## src/rtl/round_controller_if.sv

```systemverilog
// round_controller_if
//   Groups the player handshake, game-core operand/verdict signals and match
//   status of round_controller into one bundle.
//   slave  : the round controller (drives Ready, operands, scores, status)
//   master : players / game core / host (drive Start, guesses, Result)
//   Signals:
//     Start                      begin a match
//     P1_Guess/P1_Valid/P1_Ready player-1 guess handshake
//     P2_Guess/P2_Valid/P2_Ready player-2 guess handshake
//     Result                     game-core verdict (10 P1, 01 P2, 11 tie, 00 none)
//     First_Num/Second_Num/Target_Num  operands presented to the game core
//     Score1/Score2              match scores
//     Round_Done                 one-cycle pulse per scored round
//     Match_Over/Champion        match finished / winner (10 P1, 01 P2)
interface round_controller_if #(
  parameter int size = 6
);
  logic            Start;
  logic [size-1:0] P1_Guess;
  logic            P1_Valid;
  logic            P1_Ready;
  logic [size-1:0] P2_Guess;
  logic            P2_Valid;
  logic            P2_Ready;
  logic [1:0]      Result;
  logic [size-1:0] First_Num;
  logic [size-1:0] Second_Num;
  logic [size-1:0] Target_Num;
  logic [3:0]      Score1;
  logic [3:0]      Score2;
  logic            Round_Done;
  logic            Match_Over;
  logic [1:0]      Champion;

  modport slave (
    input  Start, P1_Guess, P1_Valid, P2_Guess, P2_Valid, Result,
    output P1_Ready, P2_Ready, First_Num, Second_Num, Target_Num,
           Score1, Score2, Round_Done, Match_Over, Champion
  );

  modport master (
    output Start, P1_Guess, P1_Valid, P2_Guess, P2_Valid, Result,
    input  P1_Ready, P2_Ready, First_Num, Second_Num, Target_Num,
           Score1, Score2, Round_Done, Match_Over, Champion
  );
endinterface

```

## src/rtl/round_controller.sv

```systemverilog
// round_controller
//   Runs a match of guessing rounds between two players. Each round collects
//   one guess from each player, presents both guesses plus a pseudo-random
//   target to an external game core, waits Settle_Cycles for the core to
//   settle, samples its verdict once and updates the scores. The first
//   player to reach Win_Score ends the match.
//   Ports:
//     Clock  single clock, rising edge
//     Reset  synchronous, active-high
//     bus    round_controller_if.slave (handshake, operands, scores, status)
//   Parameters:
//     size           width of guesses and target
//     Settle_Cycles  cycles operands are held before Result is sampled (1..15)
//     Win_Score      score that ends the match (1..15)
module round_controller #(
  parameter int size          = 6,
  parameter int Settle_Cycles = 4,
  parameter int Win_Score     = 3
) (
  input  logic               Clock,
  input  logic               Reset,
  round_controller_if.slave  bus
);

  typedef enum logic [2:0] {
    IDLE,
    COLLECT,
    PRESENT,
    WAIT,
    SCORE,
    DONE
  } state_t;

  localparam logic [3:0]  SETTLE_LAST = 4'(Settle_Cycles - 1);
  localparam logic [3:0]  WIN         = 4'(Win_Score);
  localparam logic [3:0]  SCORE_MAX   = 4'd15;
  localparam logic [15:0] LFSR_SEED   = 16'hACE1;

  state_t          state;
  logic [15:0]     lfsr;
  logic [3:0]      wait_cnt;

  logic            p1_held;
  logic            p2_held;
  logic [size-1:0] p1_guess_q;
  logic [size-1:0] p2_guess_q;

  logic [size-1:0] first_q;
  logic [size-1:0] second_q;
  logic [size-1:0] target_q;
  logic [3:0]      score1_q;
  logic [3:0]      score2_q;
  logic            p1_ready_q;
  logic            p2_ready_q;
  logic            round_done_q;
  logic            match_over_q;
  logic [1:0]      champion_q;

  // x^16 + x^14 + x^13 + x^11 + 1, shifting left with feedback into bit 0.
  // From a non-zero seed this sequence never reaches zero.
  logic lfsr_fb;
  assign lfsr_fb = lfsr[15] ^ lfsr[13] ^ lfsr[12] ^ lfsr[10];

  // Ready is only ever high in COLLECT for a player not yet captured, so the
  // registered Ready doubles as the "accept this cycle" qualifier.
  logic p1_take;
  logic p2_take;
  logic p1_have;
  logic p2_have;
  assign p1_take = bus.P1_Valid & p1_ready_q;
  assign p2_take = bus.P2_Valid & p2_ready_q;
  assign p1_have = p1_held | p1_take;
  assign p2_have = p2_held | p2_take;

  always_ff @(posedge Clock) begin
    if (Reset) begin
      state        <= IDLE;
      lfsr         <= LFSR_SEED;
      wait_cnt     <= '0;
      p1_held      <= 1'b0;
      p2_held      <= 1'b0;
      p1_guess_q   <= '0;
      p2_guess_q   <= '0;
      first_q      <= '0;
      second_q     <= '0;
      target_q     <= '0;
      score1_q     <= '0;
      score2_q     <= '0;
      p1_ready_q   <= 1'b0;
      p2_ready_q   <= 1'b0;
      round_done_q <= 1'b0;
      match_over_q <= 1'b0;
      champion_q   <= '0;
    end else begin
      lfsr         <= {lfsr[14:0], lfsr_fb};
      round_done_q <= 1'b0;

      case (state)
        IDLE: begin
          if (bus.Start) begin
            state      <= COLLECT;
            score1_q   <= '0;
            score2_q   <= '0;
            p1_held    <= 1'b0;
            p2_held    <= 1'b0;
            p1_ready_q <= 1'b1;
            p2_ready_q <= 1'b1;
          end
        end

        COLLECT: begin
          if (p1_take) begin
            p1_guess_q <= bus.P1_Guess;
            p1_held    <= 1'b1;
          end
          if (p2_take) begin
            p2_guess_q <= bus.P2_Guess;
            p2_held    <= 1'b1;
          end
          p1_ready_q <= ~p1_have;
          p2_ready_q <= ~p2_have;
          // Leave on the same edge that captures the last outstanding guess,
          // so PRESENT is the cycle right after both guesses are held.
          if (p1_have && p2_have) begin
            state <= PRESENT;
          end
        end

        PRESENT: begin
          first_q  <= p1_guess_q;
          second_q <= p2_guess_q;
          target_q <= lfsr[size-1:0];
          wait_cnt <= '0;
          state    <= WAIT;
        end

        WAIT: begin
          if (wait_cnt == SETTLE_LAST) begin
            wait_cnt <= '0;
            state    <= SCORE;
            // The verdict is looked at on this edge only; scores and the
            // Round_Done pulse become visible during SCORE.
            case (bus.Result)
              2'b10: begin
                if (score1_q != SCORE_MAX) begin
                  score1_q <= score1_q + 4'd1;
                end
                round_done_q <= 1'b1;
              end
              2'b01: begin
                if (score2_q != SCORE_MAX) begin
                  score2_q <= score2_q + 4'd1;
                end
                round_done_q <= 1'b1;
              end
              2'b11: begin
                round_done_q <= 1'b1;
              end
              default: begin
                // No decision: round is replayed without scoring.
              end
            endcase
          end else begin
            wait_cnt <= wait_cnt + 4'd1;
          end
        end

        SCORE: begin
          if ((score1_q == WIN) || (score2_q == WIN)) begin
            state        <= DONE;
            match_over_q <= 1'b1;
            champion_q   <= (score1_q == WIN) ? 2'b10 : 2'b01;
          end else begin
            state      <= COLLECT;
            p1_held    <= 1'b0;
            p2_held    <= 1'b0;
            p1_ready_q <= 1'b1;
            p2_ready_q <= 1'b1;
          end
        end

        DONE: begin
          if (bus.Start) begin
            state        <= COLLECT;
            score1_q     <= '0;
            score2_q     <= '0;
            match_over_q <= 1'b0;
            champion_q   <= '0;
            p1_held      <= 1'b0;
            p2_held      <= 1'b0;
            p1_ready_q   <= 1'b1;
            p2_ready_q   <= 1'b1;
          end
        end

        default: begin
          state <= IDLE;
        end
      endcase
    end
  end

  assign bus.P1_Ready   = p1_ready_q;
  assign bus.P2_Ready   = p2_ready_q;
  assign bus.First_Num  = first_q;
  assign bus.Second_Num = second_q;
  assign bus.Target_Num = target_q;
  assign bus.Score1     = score1_q;
  assign bus.Score2     = score2_q;
  assign bus.Round_Done = round_done_q;
  assign bus.Match_Over = match_over_q;
  assign bus.Champion   = champion_q;

endmodule

```

## src/flat_wrapper.sv

```systemverilog
// flat-port wrapper written by rule: the top's interface ports become plain ports
module round_controller_flat 
#(
  parameter int size          = 6,
  parameter int Settle_Cycles = 4,
  parameter int Win_Score     = 3
)
  (Clock, Reset, bus_Start, bus_P1_Guess, bus_P1_Valid, bus_P2_Guess, bus_P2_Valid, bus_Result, bus_P1_Ready, bus_P2_Ready, bus_First_Num, bus_Second_Num, bus_Target_Num, bus_Score1, bus_Score2, bus_Round_Done, bus_Match_Over, bus_Champion);
  round_controller_if #(.size(size)) bus_i ();
  input  logic Clock;
  input  logic Reset;
  input wire logic [$bits(bus_i.Start)-1:0] bus_Start;
  input wire logic [$bits(bus_i.P1_Guess)-1:0] bus_P1_Guess;
  input wire logic [$bits(bus_i.P1_Valid)-1:0] bus_P1_Valid;
  input wire logic [$bits(bus_i.P2_Guess)-1:0] bus_P2_Guess;
  input wire logic [$bits(bus_i.P2_Valid)-1:0] bus_P2_Valid;
  input wire logic [$bits(bus_i.Result)-1:0] bus_Result;
  output wire logic [$bits(bus_i.P1_Ready)-1:0] bus_P1_Ready;
  output wire logic [$bits(bus_i.P2_Ready)-1:0] bus_P2_Ready;
  output wire logic [$bits(bus_i.First_Num)-1:0] bus_First_Num;
  output wire logic [$bits(bus_i.Second_Num)-1:0] bus_Second_Num;
  output wire logic [$bits(bus_i.Target_Num)-1:0] bus_Target_Num;
  output wire logic [$bits(bus_i.Score1)-1:0] bus_Score1;
  output wire logic [$bits(bus_i.Score2)-1:0] bus_Score2;
  output wire logic [$bits(bus_i.Round_Done)-1:0] bus_Round_Done;
  output wire logic [$bits(bus_i.Match_Over)-1:0] bus_Match_Over;
  output wire logic [$bits(bus_i.Champion)-1:0] bus_Champion;
  assign bus_i.Start = bus_Start;
  assign bus_i.P1_Guess = bus_P1_Guess;
  assign bus_i.P1_Valid = bus_P1_Valid;
  assign bus_i.P2_Guess = bus_P2_Guess;
  assign bus_i.P2_Valid = bus_P2_Valid;
  assign bus_i.Result = bus_Result;
  assign bus_P1_Ready = bus_i.P1_Ready;
  assign bus_P2_Ready = bus_i.P2_Ready;
  assign bus_First_Num = bus_i.First_Num;
  assign bus_Second_Num = bus_i.Second_Num;
  assign bus_Target_Num = bus_i.Target_Num;
  assign bus_Score1 = bus_i.Score1;
  assign bus_Score2 = bus_i.Score2;
  assign bus_Round_Done = bus_i.Round_Done;
  assign bus_Match_Over = bus_i.Match_Over;
  assign bus_Champion = bus_i.Champion;
  round_controller #(.size(size), .Settle_Cycles(Settle_Cycles), .Win_Score(Win_Score)) u_core (.Clock(Clock), .Reset(Reset), .bus(bus_i));
endmodule
```

## config.mk

```make
export PLATFORM = ihp-sg13g2
export DESIGN_NAME = round_controller_flat
export DESIGN_NICKNAME = d
export VERILOG_FILES = /design/src/rtl/round_controller_if.sv /design/src/rtl/round_controller.sv /design/src/flat_wrapper.sv
export SDC_FILE = /design/constraint.sdc
export NUM_CORES = 1
export LEC_CHECK = 0
export ABC_AREA = 1
export BUFFER_PORTS_ARGS = -buffer_cell sg13g2_buf_2
export CAP_MARGIN = 20
export CORE_UTILIZATION = 60
export CTS_BUF_LIST = sg13g2_buf_8
export DETAILED_ROUTE_END_ITERATION = 8
export GPL_ROUTABILITY_DRIVEN = 0
export HOLD_SLACK_MARGIN = 0.06
export PLACE_DENSITY = 0.91
export SYNTH_ARGS = -nofsm -noshare
export SYNTH_HDL_FRONTEND = slang
export SYNTH_SLANG_ARGS = --single-unit
```

## constraint.sdc

```tcl
create_clock -name Clock -period 1.8 [get_ports Clock]
set_input_delay 0.18 -clock Clock [delete_from_list [all_inputs] [get_ports Clock]]
set_output_delay 0.18 -clock Clock [all_outputs]
set_load 0.05 [all_outputs]
```

==> results of run 1 <==
## layer usage
| layer | routed length, µm | track usage | up-vias |
|---|---|---|---|
| Metal4 | 413 | 0.00108 | 0 |
| Metal1 | - | - | 1373 |
| Metal2 | 5360 | 0.217 | 1144 |
| Metal5 | 0 | 0 | - |
| Metal3 | 3890 | 0.120 | 71 |
## how the worst max path moves through the flow
stage | start | end | slack (ns) | cells after the start
2_1_floorplan | u_core.bus.Score1[0]$_SDFFE_PP0P_ | u_core.bus.Score1[1]$_SDFFE_PP0P_ | 0.67 | 9
6_report | u_core.state[2]$_SDFFE_PP0P_ | u_core.bus.Second_Num[2]$_SDFFE_PP0P_ | 0.42 | 7
4_1_cts | u_core.state[2]$_SDFFE_PP0P_ | u_core.bus.Second_Num[2]$_SDFFE_PP0P_ | 0.44 | 7
3_3_place_gp | u_core.state[2]$_SDFFE_PP0P_ | u_core.bus.Second_Num[5]$_SDFFE_PP0P_ | 0.53 | 7
5_1_grt | u_core.state[2]$_SDFFE_PP0P_ | u_core.bus.Second_Num[2]$_SDFFE_PP0P_ | 0.26 | 7
3_5_place_dp | u_core.state[2]$_SDFFE_PP0P_ | u_core.bus.Second_Num[2]$_SDFFE_PP0P_ | 0.50 | 7
## cell families after synthesis
kind of cell / share of synthesized area
other: 0.00129
flip-flops: 0.601
AO/OA/AOI/OAI: 0.135
AND/OR/NAND/NOR: 0.186
buffers and inverters: 0.0690
XOR/XNOR: 0.00774
## metrics by stage
step                      setup slack [ns]  hold WS [ns]  std cells  total power [mW]
after floorplan                      0.667         0.246        409              3.18
after global placement               0.530         0.250        463              3.36
after detailed placement             0.503         0.254        463              3.40
after CTS                            0.441         0.149        491              4.55
after global routing                 0.264         0.142        491              4.73
final                                0.416         0.147        491              4.53
## layout by cell type, fill, tap and decap left out, drive strengths merged
master	n
xor2	1
o21ai	33
a21oi	49
nand4	1
nor2b	17
nand2	46
xnor2	2
a21o	1
dfrbpq	69
inv	57
nor3	13
nand3	15
buf	85
nor2	26
tiehi	69
nand2b	7
## cell type report
| type | instances | area, µm² | share of cell area |
|---|---|---|---|
| Sequential cell | 69 | 3380 | 0.481 |
| Multi-Input combinational cell | 211 | 1850 | 0.263 |
| Timing Repair Buffer | 68 | 584 | 0.0831 |
| Tie cell | 69 | 501 | 0.0712 |
| Clock buffer | 17 | 401 | 0.0570 |
| Inverter | 46 | 258 | 0.0366 |
| Clock inverter | 11 | 59.9 | 0.00851 |
## worst max-delay path: cells and delay by family (launching register included)
kind                   cells  cell delay (ns)
AOI/OAI and AO/OA          2             0.18
buffers and inverters      3             0.50
DFF                        1             0.21
and+or+nand+nor            2             0.37
## registers in the layout (all words and copies together) (netlist names)
| signal | cells |
|---|---|
| u_core.wait_cnt | 4 |
| u_core.bus.Match_Over | 1 |
| u_core.lfsr | 16 |
| u_core.bus.P2_Ready | 1 |
| u_core.bus.Second_Num | 6 |
| u_core.bus.First_Num | 6 |
| u_core.bus.Round_Done | 1 |
| u_core.p2_guess_q | 6 |
| u_core.bus.Score2 | 4 |
| u_core.state | 3 |
| u_core.bus.Target_Num | 6 |
| u_core.p1_guess_q | 6 |
| u_core.bus.Score1 | 4 |
| u_core.p1_held | 1 |
| u_core.p2_held | 1 |
| u_core.bus.P1_Ready | 1 |
| u_core.bus.Champion | 2 |
## power groups by stage
stage	Combinational [mW]	Sequential (mW)	Clock, mW
after floorplan	0.514	2.67	0
after global placement	0.905	2.46	0
after detailed placement	0.932	2.47	0
after CTS	0.958	2.45	1.14
after global routing	1.05	2.47	1.21
final	0.955	2.45	1.12
==> flow_summary_export.csv, run 1 <==
group,metric,value,unit
cts,clkSinkCount,69,
floorplanning,io_pins,51,
worst_setup_path,regToRegSetupSlack,0.42,ns
worst_setup_path,cp.arrival,1.48,ns
detailed_routing,viasPerCell,5.27,
cells_and_area,antenna_cells,0,
cts,cts_tree,"done",
cells_and_area,fin_util,0.771,
logic_synthesis,yosys.cell_types.count,25,
detailed_routing,vias,2588,
worst_setup_path,critical_path.max_fanout,8,
timing,period_share,0.769,
worst_setup_path,cp-start-kind,"flip-flop",
logic_synthesis,syn_area_per_cell,16.5,µm²
detailed_routing,dr.pass1.iters,4,
logic_synthesis,postSynthCellCount,341,
timing,fin_skew,0.00449,ns
cells_and_area,synthToLayoutAreaGrowth,25.0,%
logic_synthesis,yosys-top-cells-area,"dfrbpq_1 (60%), a21oi_1 (7.9%), nand2_1 (5.8%)",
run_status,status,"complete, but fails checks",
timing,setup_viol,0,
place,postPlaceCellArea,6570,µm²
cells_and_area,drive_gt1_frac,0.159,
cells_and_area,final_cell_area,7030,µm²
power,sw_frac_of_total,0.262,
worst_setup_path,critPathCaptureType,"flip-flop",
worst_setup_path,worst_path_max_delay_cell,"nor2_1",
power,pwr-share-clk,0.248,
global_routing,grt_pass1_vias,2661,
cts,cts_root_buffer,"buf_8",
power,power_frac_comb,0.211,
timing,final_hold_viol_count,0,
min_path,hold_class,"in -> reg",
min_path,hold_path_depth,2,
logic_synthesis,synth-seq-cells,69,
floorplanning,fp.dieW,132,µm
detailed_routing,postRouteAntennaNets,0,
min_path,worstHoldStart,"Reset",
power,internal-power,3.34,mW
power,p_seq_frac,0.541,
power,p_leak,172,nW
power,p_switching,1.19,mW
timing,period_minus_slack,1.38,ns
logic_synthesis,synth_most_common_cell,"dfrbpq_1",
global_routing,grt_max_degree,17,
cts,cts_buffers,17,
floorplanning,dieHeight,132,µm
timing,rsz0062_at_grt,"no",
logic_synthesis,yosys.area.top_type_share,0.601,
cts,clockBufferDepth,2,
power,vdd_drop_max,5.80,mV
logic_synthesis,yosys_warnings,1,
cts,hold_buffers,0,
logic_synthesis,yosysSeqAreaShare,0.601,
run_status,violations,"max-fanout violations",
worst_setup_path,rr_endpoint,"u_core.bus.Second_Num[2]$_SDFFE_PP0P_",
timing,slew_viol_final,0,
timing,slew-limit-headroom,0.882,
global_routing,grt_first_pass_wirelength,15.6,mm
logic_synthesis,synth_common_cells,"dfrbpq_1 (69), a21oi_1 (49), nand2_1 (45)",
detailed_routing,drt-initial-drc-count,189,
worst_setup_path,criticalPathCategory,"reg -> reg",
timing,fin_tns_setup,0,ns
worst_setup_path,crit_top_cell,"buf_1",
timing,clock.fmax,0.723,GHz
cts,path_clk_slew,0.03,ns
logic_synthesis,synth_flop_cell,"dfrbpq_1",
floorplanning,initial_core_util,0.617,
place,portBuffers,50,
cts,cts.repair.resized,0,
min_path,worstHoldEndpoint,"u_core.lfsr[14]$_SDFF_PP0_",
detailed_routing,drc,0,
cts,htree_levels,4,
cells_and_area,fillers,382,
worst_setup_path,crit_chain,"inv_2, nand2_1, nor2_1, buf_1, buf_1, o21ai_1, a21oi_1",
floorplanning,core-area,9120,µm²
detailed_routing,wl_per_cell,19.7,µm
cts,clock_latency,0.22,ns
floorplanning,rows,25,
global_routing,antenna_found_initial,0,
floorplanning,taps,0,
worst_setup_path,worstReg2RegStart,"u_core.state[2]$_SDFFE_PP0P_",
worst_setup_path,crit_required,1.89,ns
logic_synthesis,yosys.area.top_type,"dfrbpq_1",
timing,drv_fanout,1,
place,place_hpwl,7.09,mm
timing,max_slew.worst_pin.slew,0.296,ns
power,powerDensity,644,nW/µm²
worst_setup_path,ff2ff_path_depth,7,
global_routing,grt_usage,0.0813,
run,drv_cap,0,
floorplanning,die_area,17400,µm²
logic_synthesis,netlist_area,5620,µm²
cts,postCtsSetupBuffers,0,
worst_setup_path,cpPeakStageDelay,0.26,ns
detailed_routing,finalWirelength,9.67,mm
cells_and_area,final_nets,501,
global_routing,global_route.overflow_total,0,
(Power assumes the default switching activity.)
==> run 2: changes to the inputs <==
--- a/config.mk
+++ b/config.mk
@@ -5,15 +5,15 @@
 export SDC_FILE = /design/constraint.sdc
 export NUM_CORES = 1
 export LEC_CHECK = 0
-export ABC_AREA = 1
+export ABC_AREA = 0
 export BUFFER_PORTS_ARGS = -buffer_cell sg13g2_buf_2
 export CAP_MARGIN = 20
-export CORE_UTILIZATION = 60
+export CORE_UTILIZATION = 58
 export CTS_BUF_LIST = sg13g2_buf_8
 export DETAILED_ROUTE_END_ITERATION = 8
 export GPL_ROUTABILITY_DRIVEN = 0
 export HOLD_SLACK_MARGIN = 0.06
-export PLACE_DENSITY = 0.91
+export PLACE_DENSITY = 0.89
 export SYNTH_ARGS = -nofsm -noshare
 export SYNTH_HDL_FRONTEND = slang
 export SYNTH_SLANG_ARGS = --single-unit
==> constraint.sdc (replaced) <==
create_clock -name Clock -period 1.32 [get_ports Clock]
set_input_delay 0.132 -clock Clock [delete_from_list [all_inputs] [get_ports Clock]]
set_output_delay 0.132 -clock Clock [all_outputs]
set_load 0.05 [all_outputs]
==> run 2 against run 1 <==
  * The flow still finishes with violations (max-fanout violations)
  * Flip-flop and latch count did not move
  * Register-to-register slack worse by 0.27 ns
  * Global-route usage down 0.10 points
  * Count of clock-buffer cells in the layout unchanged
  * Power increased by 2.4%
  * Synthesized area rose by 2.1%
  * Utilization fell by 0.80 points
  * Cell count is 0.81% lower
  * Fmax grew 18%
  * Synthesized cell count is 2.6% lower
  * Non-clock buffer count is 6 higher
  * Sequential power increased by 18%
  * Highest routed layer unchanged
==> flow_summary_export.csv, run 2 <==
group,metric,value,unit
cells_and_area,multiInputGateArea,2060,µm²
min_path,hold_class,"in -> reg",
logic_synthesis,synth_common_cells,"dfrbpq_1 (69), nand2_1 (59), a21oi_1 (54)",
cells_and_area,drive_gt1_frac,0.162,
detailed_routing,dr.pass1.iters,4,
floorplanning,fp.dieW,135,µm
cts,cts_buffers,17,
cts,path_clk_slew,0.03,ns
cells_and_area,final_nets,497,
cells_and_area,largest_reg_flops,16,
cells_and_area,fillers,391,
floorplanning,taps,0,
place,place_hpwl,7.45,mm
detailed_routing,wl_per_cell,20.1,µm
timing,slew-limit-headroom,0.871,
global_routing,grt_max_degree,17,
timing,drv_fanout,1,
floorplanning,initial_core_util,0.615,
timing,period_minus_slack,1.17,ns
worst_setup_path,critPathCaptureType,"flip-flop",
worst_setup_path,crit_required,1.41,ns
worst_setup_path,cp-start-kind,"flip-flop",
power,vdd_drop_max,7.12,mV
global_routing,grt_usage,0.0803,
cells_and_area,antenna_cells,0,
global_routing,global_route.overflow_total,0,
worst_setup_path,critical_path.max_fanout,7,
detailed_routing,drc,0,
cts,htree_levels,4,
logic_synthesis,yosys.cell_types.count,30,
run,drv_cap,0,
timing,fin_skew,0.00574,ns
logic_synthesis,yosys-top-cells-area,"dfrbpq_1 (59%), a21oi_1 (8.5%), nand2_1 (7.5%)",
timing,slew_viol_final,0,
worst_setup_path,crit_chain,"nand2b_1, nor2_2, buf_1, buf_1, a21oi_1, nor3_1",
timing,max_slew.worst_pin.slew,0.323,ns
logic_synthesis,synth_flop_cell,"dfrbpq_1",
worst_setup_path,worst_path_max_delay_cell,"dfrbpq_1",
floorplanning,dieHeight,135,µm
logic_synthesis,synth-seq-cells,69,
global_routing,grt_first_pass_wirelength,16.4,mm
cells_and_area,regArea,3380,µm²
run_status,violations,"max-fanout violations",
logic_synthesis,synth_most_common_cell,"dfrbpq_1",
cts,hold_buffers,0,
detailed_routing,metal2Wirelength,5.64,mm
logic_synthesis,yosys.area.top_type_share,0.589,
floorplanning,core-area,9340,µm²
power,totalPowerFinal,4.64,mW
worst_setup_path,cpPeakStageDelay,0.22,ns
cells_and_area,synthToLayoutAreaGrowth,24.2,%
detailed_routing,finalWirelength,9.81,mm
floorplanning,io_pins,51,
detailed_routing,vias,2596,
cells_and_area,regMostFlops,"u_core.lfsr",
cts,cts_tree,"done",
logic_synthesis,yosys.area.top_type,"dfrbpq_1",
global_routing,grt_pass1_vias,2666,
cts,cts_root_buffer,"buf_8",
detailed_routing,postRouteAntennaNets,0,
logic_synthesis,postSynthCellCount,332,
cts,clockBufferDepth,2,
timing,period_share,0.889,
timing,final_hold_viol_count,0,
cells_and_area,final_cell_mix,"dfrbpq_1 (69), tiehi (69), nand2_1 (59)",
detailed_routing,drt-initial-drc-count,197,
worst_setup_path,cp.arrival,1.26,ns
floorplanning,rows,25,
timing,setup_viol,0,
power,p_leak,183,nW
logic_synthesis,yosys_warnings,1,
global_routing,antenna_found_initial,0,
cts,clock_latency,0.22,ns
detailed_routing,wl_metal4,427,µm
place,portBuffers,50,
logic_synthesis,yosysSeqAreaShare,0.589,
timing,rsz0062_at_grt,"no",
detailed_routing,route.metal3.wl,3.74,mm
timing,fin_tns_setup,0,ns
detailed_routing,viasPerCell,5.33,
run_status,status,"complete, but fails checks",
power,powerDensity,651,nW/µm²
worst_setup_path,crit_top_cell,"buf_1",
cts,clkSinkCount,69,
timing,clock.fmax,0.853,GHz
floorplanning,die_area,18100,µm²
logic_synthesis,syn_area_per_cell,17.3,µm²
logic_synthesis,netlist_area,5740,µm²
worst_setup_path,criticalPathCategory,"reg -> reg",
==> run 2: per-stage QoR <==
| stage | hold WS (ns) | std cells | cell area (µm²) | utilization | setup WS [ns] |
|---|---|---|---|---|---|
| floorplan | 0.238 | 400 | 6240 | - | 0.253 |
| global placement | 0.257 | 459 | 6660 | 0.713 | 0.227 |
| detailed placement | 0.254 | 459 | 6660 | 0.713 | 0.137 |
| CTS | 0.0638 | 487 | 7130 | 0.763 | 0.106 |
| global route | 0.0672 | 487 | 7130 | 0.763 | 0.0435 |
| finish | 0.0813 | 487 | 7130 | 0.763 | 0.147 |
==> run 2: layout make-up <==
type                       count  share of cell area
multi-input combinational    231               0.289
tie                           69              0.0702
clock inverter                11             0.00839
sequential                    69               0.474
inverter                      16              0.0122
timing repair buffer          74              0.0901
clock buffer                  17              0.0562
==> run 2: routing by layer <==
metal,part of all wire,track usage,vias to the layer above
Metal2,0.58,0.222,1110
Metal4,0.044,0.00234,0
Metal1,-,-,1402
Metal5,0,0,-
Metal3,0.38,0.110,84
==> run 2: worst max-delay path: cells and delay by family, from the launching register on <==
kind / cells / cell delay (ns)
DFF: 1 / 0.22
AOI/OAI and AO/OA: 1 / 0.08
and+or+nand+nor: 3 / 0.44
buffers and inverters: 2 / 0.32
==> run 2: worst paths after layout <==
check                                             startpoint  cells past startpoint  slack (ns)                           endpoint
worst max register to register  u_core.state[2]$_SDFFE_PP0P_                      6        0.15  u_core.bus.Score2[1]$_SDFFE_PP0P_
worst min register to register     u_core.lfsr[7]$_SDFF_PP1_                      1        0.27          u_core.lfsr[8]$_SDFF_PP0_
worst max-delay path            u_core.state[2]$_SDFFE_PP0P_                      6        0.15  u_core.bus.Score2[1]$_SDFFE_PP0P_
worst min-delay path                         bus_P2_Guess[1]                      3        0.08  u_core.p2_guess_q[1]$_SDFFE_PP0P_
==> run 2: kinds of logic (layout without fill, tap and decap cells) <==
group	Yosys count	in the layout	share of synthesized area
AO/OA/AOI/OAI	96	96	0.157
XOR/XNOR	3	3	0.00758
buffers and inverters	31	118	0.0524
flip-flops	69	69	0.589
other	1	69	0.00126
AND/OR/NAND/NOR	132	132	0.193
==> run 2: timing repair <==
| item | CTS | global route |
|---|---|---|
| gates resized for setup | 0 | 1 |
| setup buffers | 0 | 0 |
| endpoints found under the setup margin | 0 | 2 |
==> run 2: report_power, final <==
group	internal [mW]	switching [mW]
Clock	0.960	0.579
Combinational	0.0679	0.134
Sequential	2.88	0.0210
